## src/rtl/reindeer_timer_pkg.sv

```systemverilog
// Shared constants and types for the multi-channel machine timer.
// Register word offsets, control bit positions and channel control layout.
package reindeer_timer_pkg;

  localparam int ADDR_CTRL     = 0;
  localparam int ADDR_MTIME_LO = 1;
  localparam int ADDR_MTIME_HI = 2;
  localparam int ADDR_STATUS   = 3;
  localparam int ADDR_CH_BASE  = 4;
  localparam int CH_STRIDE     = 4;

  localparam int OFF_CMP_LO  = 0;
  localparam int OFF_CMP_HI  = 1;
  localparam int OFF_CH_CTRL = 2;
  localparam int OFF_PERIOD  = 3;

  localparam int CTRL_COUNT_EN_BIT = 0;
  localparam int CTRL_PRESCALE_LSB = 8;

  localparam int CH_EN_BIT       = 0;
  localparam int CH_PERIODIC_BIT = 1;
  localparam int CH_IRQ_EN_BIT   = 2;

  typedef struct packed {
    logic irq_en;
    logic periodic;
    logic en;
  } ch_ctrl_t;

endpackage

```

## src/rtl/reindeer_timer_channel.sv

```systemverilog
// One compare channel: compare value, reload period, control and pending.
// Bus writes to the compare value take priority over periodic reload.
module reindeer_timer_channel
  import reindeer_timer_pkg::*;
#(
  parameter int XLEN          = 32,
  parameter int COUNTER_WIDTH = 64
) (
  input  logic                     clk,
  input  logic                     sync_reset,
  input  logic [COUNTER_WIDTH-1:0] mtime,
  input  logic                     wr_cmp_lo,
  input  logic                     wr_cmp_hi,
  input  logic                     wr_ctrl,
  input  logic                     wr_period,
  input  logic                     clr,
  input  logic [XLEN-1:0]          wr_data,
  output logic [COUNTER_WIDTH-1:0] cmp,
  output logic [XLEN-1:0]          period,
  output ch_ctrl_t                 ctrl,
  output logic                     pending
);

  localparam int EXT_W = 2 * XLEN;
  localparam bit HAS_HI = COUNTER_WIDTH > XLEN;

  logic [EXT_W-1:0] cmp_wr;
  logic             cmp_write;
  logic             match;
  logic             reload;

  assign cmp_write = wr_cmp_lo | (wr_cmp_hi & HAS_HI);
  assign match = ctrl.en && (mtime >= cmp);
  assign reload = match && ctrl.periodic && (period != '0);

  // Merge a half-word bus write into the current compare value.
  always_comb begin
    cmp_wr = EXT_W'(cmp);
    if (wr_cmp_lo) cmp_wr[XLEN-1:0] = wr_data;
    if (wr_cmp_hi && HAS_HI) cmp_wr[EXT_W-1:XLEN] = wr_data;
  end

  // Channel registers; a compare write drops both reload and pending.
  always_ff @(posedge clk) begin
    if (sync_reset) begin
      cmp     <= '0;
      period  <= '0;
      ctrl    <= '0;
      pending <= 1'b0;
    end else begin
      if (cmp_write) cmp <= cmp_wr[COUNTER_WIDTH-1:0];
      else if (reload) cmp <= cmp + COUNTER_WIDTH'(period);
      if (wr_period) period <= wr_data;
      if (wr_ctrl) ctrl <= ch_ctrl_t'(wr_data[CH_IRQ_EN_BIT:CH_EN_BIT]);
      if (cmp_write) pending <= 1'b0;
      else if (match) pending <= 1'b1;
      else if (clr) pending <= 1'b0;
    end
  end

endmodule

```

## src/rtl/reindeer_multi_channel_timer.sv

```systemverilog
// Shared mtime with prescaler plus NUM_CH compare channels on the
// peripheral register bus, with registered reads and interrupts.
module reindeer_multi_channel_timer
  import reindeer_timer_pkg::*;
#(
  parameter int XLEN          = 32,
  parameter int COUNTER_WIDTH = 64,
  parameter int NUM_CH        = 4,
  parameter int PRESCALE_BITS = 8,
  parameter int ADDR_W        = 6
) (
  input  logic              clk,
  input  logic              sync_reset,
  input  logic              reg_wr_en,
  input  logic              reg_rd_en,
  input  logic [ADDR_W-1:0] reg_addr,
  input  logic [XLEN-1:0]   reg_wr_data,
  output logic [XLEN-1:0]   reg_rd_data,
  output logic              reg_rd_valid,
  output logic [NUM_CH-1:0] irq,
  output logic              irq_any
);

  localparam int EXT_W = 2 * XLEN;
  localparam bit HAS_HI = COUNTER_WIDTH > XLEN;

  logic                     count_en;
  logic [PRESCALE_BITS-1:0] prescale;
  logic [PRESCALE_BITS-1:0] presc;
  logic                     tick;
  logic [COUNTER_WIDTH-1:0] mtime;
  logic [EXT_W-1:0]         mt_ext;
  logic [EXT_W-1:0]         mt_nxt;
  logic [XLEN-1:0]          mtime_hi_shadow;
  logic [XLEN-1:0]          rd_mux;
  logic [EXT_W-1:0]         cmp_ext;

  logic [ADDR_W-3:0] word;
  logic [1:0]        off;
  logic              sel_ctrl;
  logic              sel_lo;
  logic              sel_hi;
  logic              sel_status;
  logic              wr_ctrl;
  logic              wr_lo;
  logic              wr_hi;

  logic [NUM_CH-1:0]        ch_sel;
  logic [NUM_CH-1:0]        pending;
  logic [NUM_CH-1:0]        irq_en_vec;
  logic [COUNTER_WIDTH-1:0] cmp_q    [NUM_CH];
  logic [XLEN-1:0]          period_q [NUM_CH];
  ch_ctrl_t                 ctrl_q   [NUM_CH];

  assign word = reg_addr[ADDR_W-1:2];
  assign off  = reg_addr[1:0];

  assign sel_ctrl   = (word == '0) && (off == 2'(ADDR_CTRL));
  assign sel_lo     = (word == '0) && (off == 2'(ADDR_MTIME_LO));
  assign sel_hi     = (word == '0) && (off == 2'(ADDR_MTIME_HI));
  assign sel_status = (word == '0) && (off == 2'(ADDR_STATUS));

  assign wr_ctrl = reg_wr_en && sel_ctrl;
  assign wr_lo   = reg_wr_en && sel_lo;
  assign wr_hi   = reg_wr_en && sel_hi && HAS_HI;

  assign tick = count_en && (presc == prescale);

  // Next mtime: a bus write replaces the value and swallows any tick.
  always_comb begin
    mt_ext = EXT_W'(mtime);
    mt_nxt = mt_ext;
    if (tick) mt_nxt = mt_ext + EXT_W'(1);
    if (wr_lo || wr_hi) begin
      mt_nxt = mt_ext;
      if (wr_lo) mt_nxt[XLEN-1:0] = reg_wr_data;
      if (wr_hi) mt_nxt[EXT_W-1:XLEN] = reg_wr_data;
    end
  end

  // Control, prescaler phase and mtime state.
  always_ff @(posedge clk) begin
    if (sync_reset) begin
      count_en <= 1'b0;
      prescale <= '0;
      presc    <= '0;
      mtime    <= '0;
    end else begin
      if (wr_ctrl) begin
        count_en <= reg_wr_data[CTRL_COUNT_EN_BIT];
        prescale <= reg_wr_data[CTRL_PRESCALE_LSB +: PRESCALE_BITS];
      end
      if (wr_ctrl || !count_en || tick) presc <= '0;
      else presc <= presc + PRESCALE_BITS'(1);
      mtime <= mt_nxt[COUNTER_WIDTH-1:0];
    end
  end

  for (genvar g = 0; g < NUM_CH; g++) begin : g_ch
    assign ch_sel[g] =
      word == (ADDR_W-2)'(ADDR_CH_BASE / CH_STRIDE + g);
    assign irq_en_vec[g] = ctrl_q[g].irq_en;

    reindeer_timer_channel #(
      .XLEN          (XLEN),
      .COUNTER_WIDTH (COUNTER_WIDTH)
    ) u_ch (
      .clk        (clk),
      .sync_reset (sync_reset),
      .mtime      (mtime),
      .wr_cmp_lo  (reg_wr_en && ch_sel[g] && off == 2'(OFF_CMP_LO)),
      .wr_cmp_hi  (reg_wr_en && ch_sel[g] && off == 2'(OFF_CMP_HI)),
      .wr_ctrl    (reg_wr_en && ch_sel[g] && off == 2'(OFF_CH_CTRL)),
      .wr_period  (reg_wr_en && ch_sel[g] && off == 2'(OFF_PERIOD)),
      .clr        (reg_wr_en && sel_status && reg_wr_data[g]),
      .wr_data    (reg_wr_data),
      .cmp        (cmp_q[g]),
      .period     (period_q[g]),
      .ctrl       (ctrl_q[g]),
      .pending    (pending[g])
    );
  end

  // Read mux; unmapped addresses fall through to zero.
  always_comb begin
    rd_mux  = '0;
    cmp_ext = '0;
    unique case (1'b1)
      sel_ctrl: begin
        rd_mux[CTRL_COUNT_EN_BIT] = count_en;
        rd_mux[CTRL_PRESCALE_LSB +: PRESCALE_BITS] = prescale;
      end
      sel_lo:     rd_mux = mt_ext[XLEN-1:0];
      sel_hi:     rd_mux = mtime_hi_shadow;
      sel_status: rd_mux = XLEN'(pending);
      default:    ;
    endcase
    for (int c = 0; c < NUM_CH; c++) begin
      if (ch_sel[c]) begin
        cmp_ext = EXT_W'(cmp_q[c]);
        unique case (1'b1)
          off == 2'(OFF_CMP_LO):  rd_mux = cmp_ext[XLEN-1:0];
          off == 2'(OFF_CMP_HI):  rd_mux = cmp_ext[EXT_W-1:XLEN];
          off == 2'(OFF_CH_CTRL): rd_mux = XLEN'(ctrl_q[c]);
          default:                rd_mux = period_q[c];
        endcase
      end
    end
  end

  // Registered read port; a low-half mtime read snapshots the high half.
  always_ff @(posedge clk) begin
    if (sync_reset) begin
      reg_rd_data     <= '0;
      reg_rd_valid    <= 1'b0;
      mtime_hi_shadow <= '0;
    end else begin
      reg_rd_valid <= reg_rd_en;
      if (reg_rd_en) begin
        reg_rd_data <= rd_mux;
        if (sel_lo) mtime_hi_shadow <= mt_ext[EXT_W-1:XLEN];
      end
    end
  end

  // Registered interrupt lines.
  always_ff @(posedge clk) begin
    if (sync_reset) begin
      irq     <= '0;
      irq_any <= 1'b0;
    end else begin
      irq     <= pending & irq_en_vec;
      irq_any <= |(pending & irq_en_vec);
    end
  end

endmodule

```

## config.mk

```make
export PLATFORM = asap7
export DESIGN_NAME = reindeer_multi_channel_timer
export DESIGN_NICKNAME = d
export VERILOG_FILES = /design/src/rtl/reindeer_timer_pkg.sv /design/src/rtl/reindeer_timer_channel.sv /design/src/rtl/reindeer_multi_channel_timer.sv
export SDC_FILE = /design/constraint.sdc
export NUM_CORES = 2
export LEC_CHECK = 0
export ABC_AREA = 1
export BUFFER_PORTS_ARGS = -buffer_cell BUFx4_ASAP7_75t_R
export CAP_MARGIN = 10
export CELL_PAD_IN_SITES_DETAIL_PLACEMENT = 2
export CELL_PAD_IN_SITES_GLOBAL_PLACEMENT = 2
export CORE_MARGIN = 1.2
export CORE_UTILIZATION = 38
export CORNER = WC
export DETAILED_ROUTE_END_ITERATION = 6
export GPL_ROUTABILITY_DRIVEN = 0
export PLACE_DENSITY_LB_ADDON = 0.1
export SYNTH_ARGS = -nofsm -noshare
export SYNTH_HDL_FRONTEND = slang
export SYNTH_SLANG_ARGS = --single-unit
```

## constraint.sdc

```tcl
# times in ps, capacitances in fF
create_clock -name clk -period 520 [get_ports clk]
set_clock_uncertainty 10 [all_clocks]
set_input_delay 26 -clock clk [delete_from_list [all_inputs] [get_ports clk]]
set_output_delay 26 -clock clk [all_outputs]
set_load 2 [all_outputs]
```

==> flow_metrics.py <==
metrics = {
    "status": {
        "status": "complete, but fails checks",
        "violations": "negative setup slack",
    },
    "yosys": {
        "netlist_area_um2": 838,
        "yosys_warnings": 1,
        "synth_fp_nets": 7593,
        "ys_top_cells_by_area": "DFFHQNx1, NAND2x1, AOI21x1, OAI21x1, NOR2x1",
        "yosysMostFrequentCell": "NAND2x1",
        "synth_seq_cells": 551,
        "synthFlopType": "DFFHQNx1",
        "yosys-top-cells-count": "NAND2x1, INVx1, NOR2x1",
        "synth.avg_cell_area_um2": 0.111,
        "synthCells": 7547,
        "async_flop_share_pct": 0,
        "synth.distinct_cells": 45,
        "ys_seq_area_share_pct": 19.2,
        "synth_top_area_share_pct": 19.2,
        "yosysTopAreaCell": "DFFHQNx1",
    },
    "drt": {
        "drtIter0Drc": 1252,
        "wl_per_cell_um": 4.00,
        "drt_first_pass_iters": 5,
        "final_antenna_net_count": 0,
        "viasPerCell": 8.30,
        "drt-total-wl_um": 39500,
        "drc": 0,
        "vias": 82000,
    },
    "cts": {
        "h-tree-depth": 2,
        "cts_buffers": 40,
        "clkSinkCount": 551,
        "cts_tree": "built",
        "clock_latency_ps": 129,
        "cts.clk_slew.worst_paths_ps": 22,
        "cts_root_buf": "BUFx16f",
        "clk_path_buf_depth": 3,
    },
    "sta": {
        "finalSetupViolations": 315,
        "final.min_clock_period_ps": 664,
        "tightestPinTransition_ps": 216,
        "rsz0062_at_grt": "true",
        "drv_slew": 0,
        "hold_viol_final": 0,
        "max_freq_ghz": 1.51,
        "worst_hold_slack_ps": 14.9,
        "max_slew_margin_pct": 32.6,
        "layout_setup_ws_ps": -144,
        "finalCritPeriodShare_pct": 128,
    },
    "pwr": {
        "peakVddDrop_v": 0.00230,
        "pwr_density_cell_nw_per_um2": 2440,
        "leakage_nw": 18200,
        "power_mw": 2.57,
    },
    "critical_path": {
        "crit_type": "register to register",
        "critPathMaxFanout": 27,
        "cp.required_ps": 603,
        "arrival_ps": 747,
        "worstSetupEndpointType": "register",
        "critical_path.startpoint_type": "register",
        "reg2reg_depth": 15,
    },
    "layout": {
        "multi_input_area_um2": 597,
        "layout.area.seq_um2": 161,
        "num_antenna_cells": 0,
        "utilization_pct": 48.0,
        "fin_nets": 9460,
        "drive_gt1_share_pct": 43.4,
        "areaGrowthSynthToFinish_pct": 25.5,
        "stdcell_area_um2": 1050,
        "n_fill_cell": 15600,
    },
    "global_route": {
        "grt_pass1_wl_um": 52000,
        "grt_max_degree": 61,
        "overflow": 0,
        "grt_use_total_pct": 18.4,
        "grt_pass1_vias": 71800,
    },
    "floorplan": {
        "start_util_pct": 38.3,
        "core_um2": 2190,
        "num_rows": 173,
        "die_h_um": 49.4,
        "die-area_um2": 2440,
        "pin_count": 80,
        "fp.dieW_um": 49.4,
    },
    "place": {
        "dp_hpwl_um": 33100,
        "post-place-ws_ps": -145,
        "portBuffers": 79,
        "place_area_um2": 995,
    },
    "min_path": {
        "whs_path_depth": 3,
        "hold_path.class": "input port to register",
    },
    "job": {
        "cap_violations": 0,
    },
}
-- sequential cells by signal, summed over array words and instances, names as in the netlist --
signal and count:
irq 4, g_ch.u_ch.cmp 256, mtime_hi_shadow 32, g_ch.u_ch.ctrl 12, mt_ext 64, prescale 8
irq_any 1, reg_rd_valid 1, g_ch.u_ch.pending 4, g_ch.u_ch.period 128, reg_rd_data 32, count_en 1
presc 8
-- cells in the final DEF (no fill, tap or decap), types with 65 or more instances in the layout --
master / netlist / final
OA211x2: 209 / 209
AND3x1: 246 / 238
BUFx3: 62 / 323
BUFx2: 496 / 1678
INVx2: 32 / 76
BUFx6f: 19 / 282
DFFHQNx1: 551 / 551
OAI21x1: 629 / 629
NAND2x2: 7 / 95
AOI21x1: 646 / 646
XOR2x2: 252 / 252
INVx1: 931 / 873
NOR2x1: 648 / 611
AO22x1: 65 / 65
AOI22x1: 94 / 94
MAJx2: 106 / 106
AO21x1: 424 / 421
XNOR2x2: 231 / 231
OA21x2: 250 / 250
NAND2x1: 999 / 911
AND2x2: 280 / 263
BUFx4: 6 / 78
AND4x1: 84 / 81
-- where the power goes --
part	total [mW]	internal [mW]	switching (mW)
Clock	1.14	0.704	0.431
Sequential	1.02	1.00	0.0104
Combinational	0.414	0.152	0.245
-- worst max-delay path: stages (launching register included) --
cell and delay [ps]:
DFFHQNx1 84, BUFx3 36, BUFx6f 26, XNOR2x2 59, BUFx3 32, AOI21x1 21
OAI21x1 23, AOI21x1 24, OAI21x1 32, AOI21x1 27, OAI21x1 45, NAND2x1 40
OAI21x1 36, BUFx10 53, AO21x1 44, AOI21x1 19
-- area by class of cell --
class                           instances  area share [%]
Clock buffer                           68            2.01
Clock inverter                          3          0.0236
Inverter                              966            4.21
Multi-Input combinational cell       5429            56.8
Sequential cell                       551            15.3
Tap cell                              433            1.20
Timing Repair Buffer                 2426            20.5
-- kinds of logic (layout without fill, tap and decap cells) --
logic type	count (synthesis)	after routing	synth area share [%]
AO/OA/AOI/OAI	2389	2389	32.3
adder cells (fa/ha/maj)	110	110	1.76
XOR/XNOR	484	484	9.27
AND/OR/NAND/NOR	2446	2446	26.7
flip-flops	551	551	19.2
buffers and inverters	1567	3463	10.8
-- through the flow --
stage	TNS [ps]	instances
after floorplan	-8764	7547
after global placement	-27114	9599
after detailed placement	-30049	9599
after CTS	-29976	9768
after global routing	-37360	9876
final	-33382	9876
-- path summary, 6_finish.rpt --
| check | startpoint | to | slack (ps) |
|---|---|---|---|
| hold reg to reg | reg_rd_data[29] | reg_rd_data[29] | 79 |
| setup / recovery | mt_ext[47] | g_ch[1].u_ch.cmp[4] | -144 |
| setup reg to reg | mt_ext[47] | g_ch[1].u_ch.cmp[4] | -144 |
| hold / removal | reg_wr_data[12] | prescale[4] | 15 |
-- metal layers --
metal  global-route usage (%)  wire, um  up-vias
M1                          -         -    28400
M2                       42.7     15000    47800
M3                       37.8     19000     5228
M4                       5.58      4530      453
M5                       3.16      1040       10
M6                          0         8        0
M7                          0         0        -
-- repair_timing --
item,CTS,global route
setup endpoints to repair,314,318
cloned,10,17
gates resized for setup,96,325
hold buffers,46,0
setup buffers,42,101
pin swaps,50,187
endpoints found under the hold margin,211,0
Note: power is estimated with default switching activity, not from simulation.
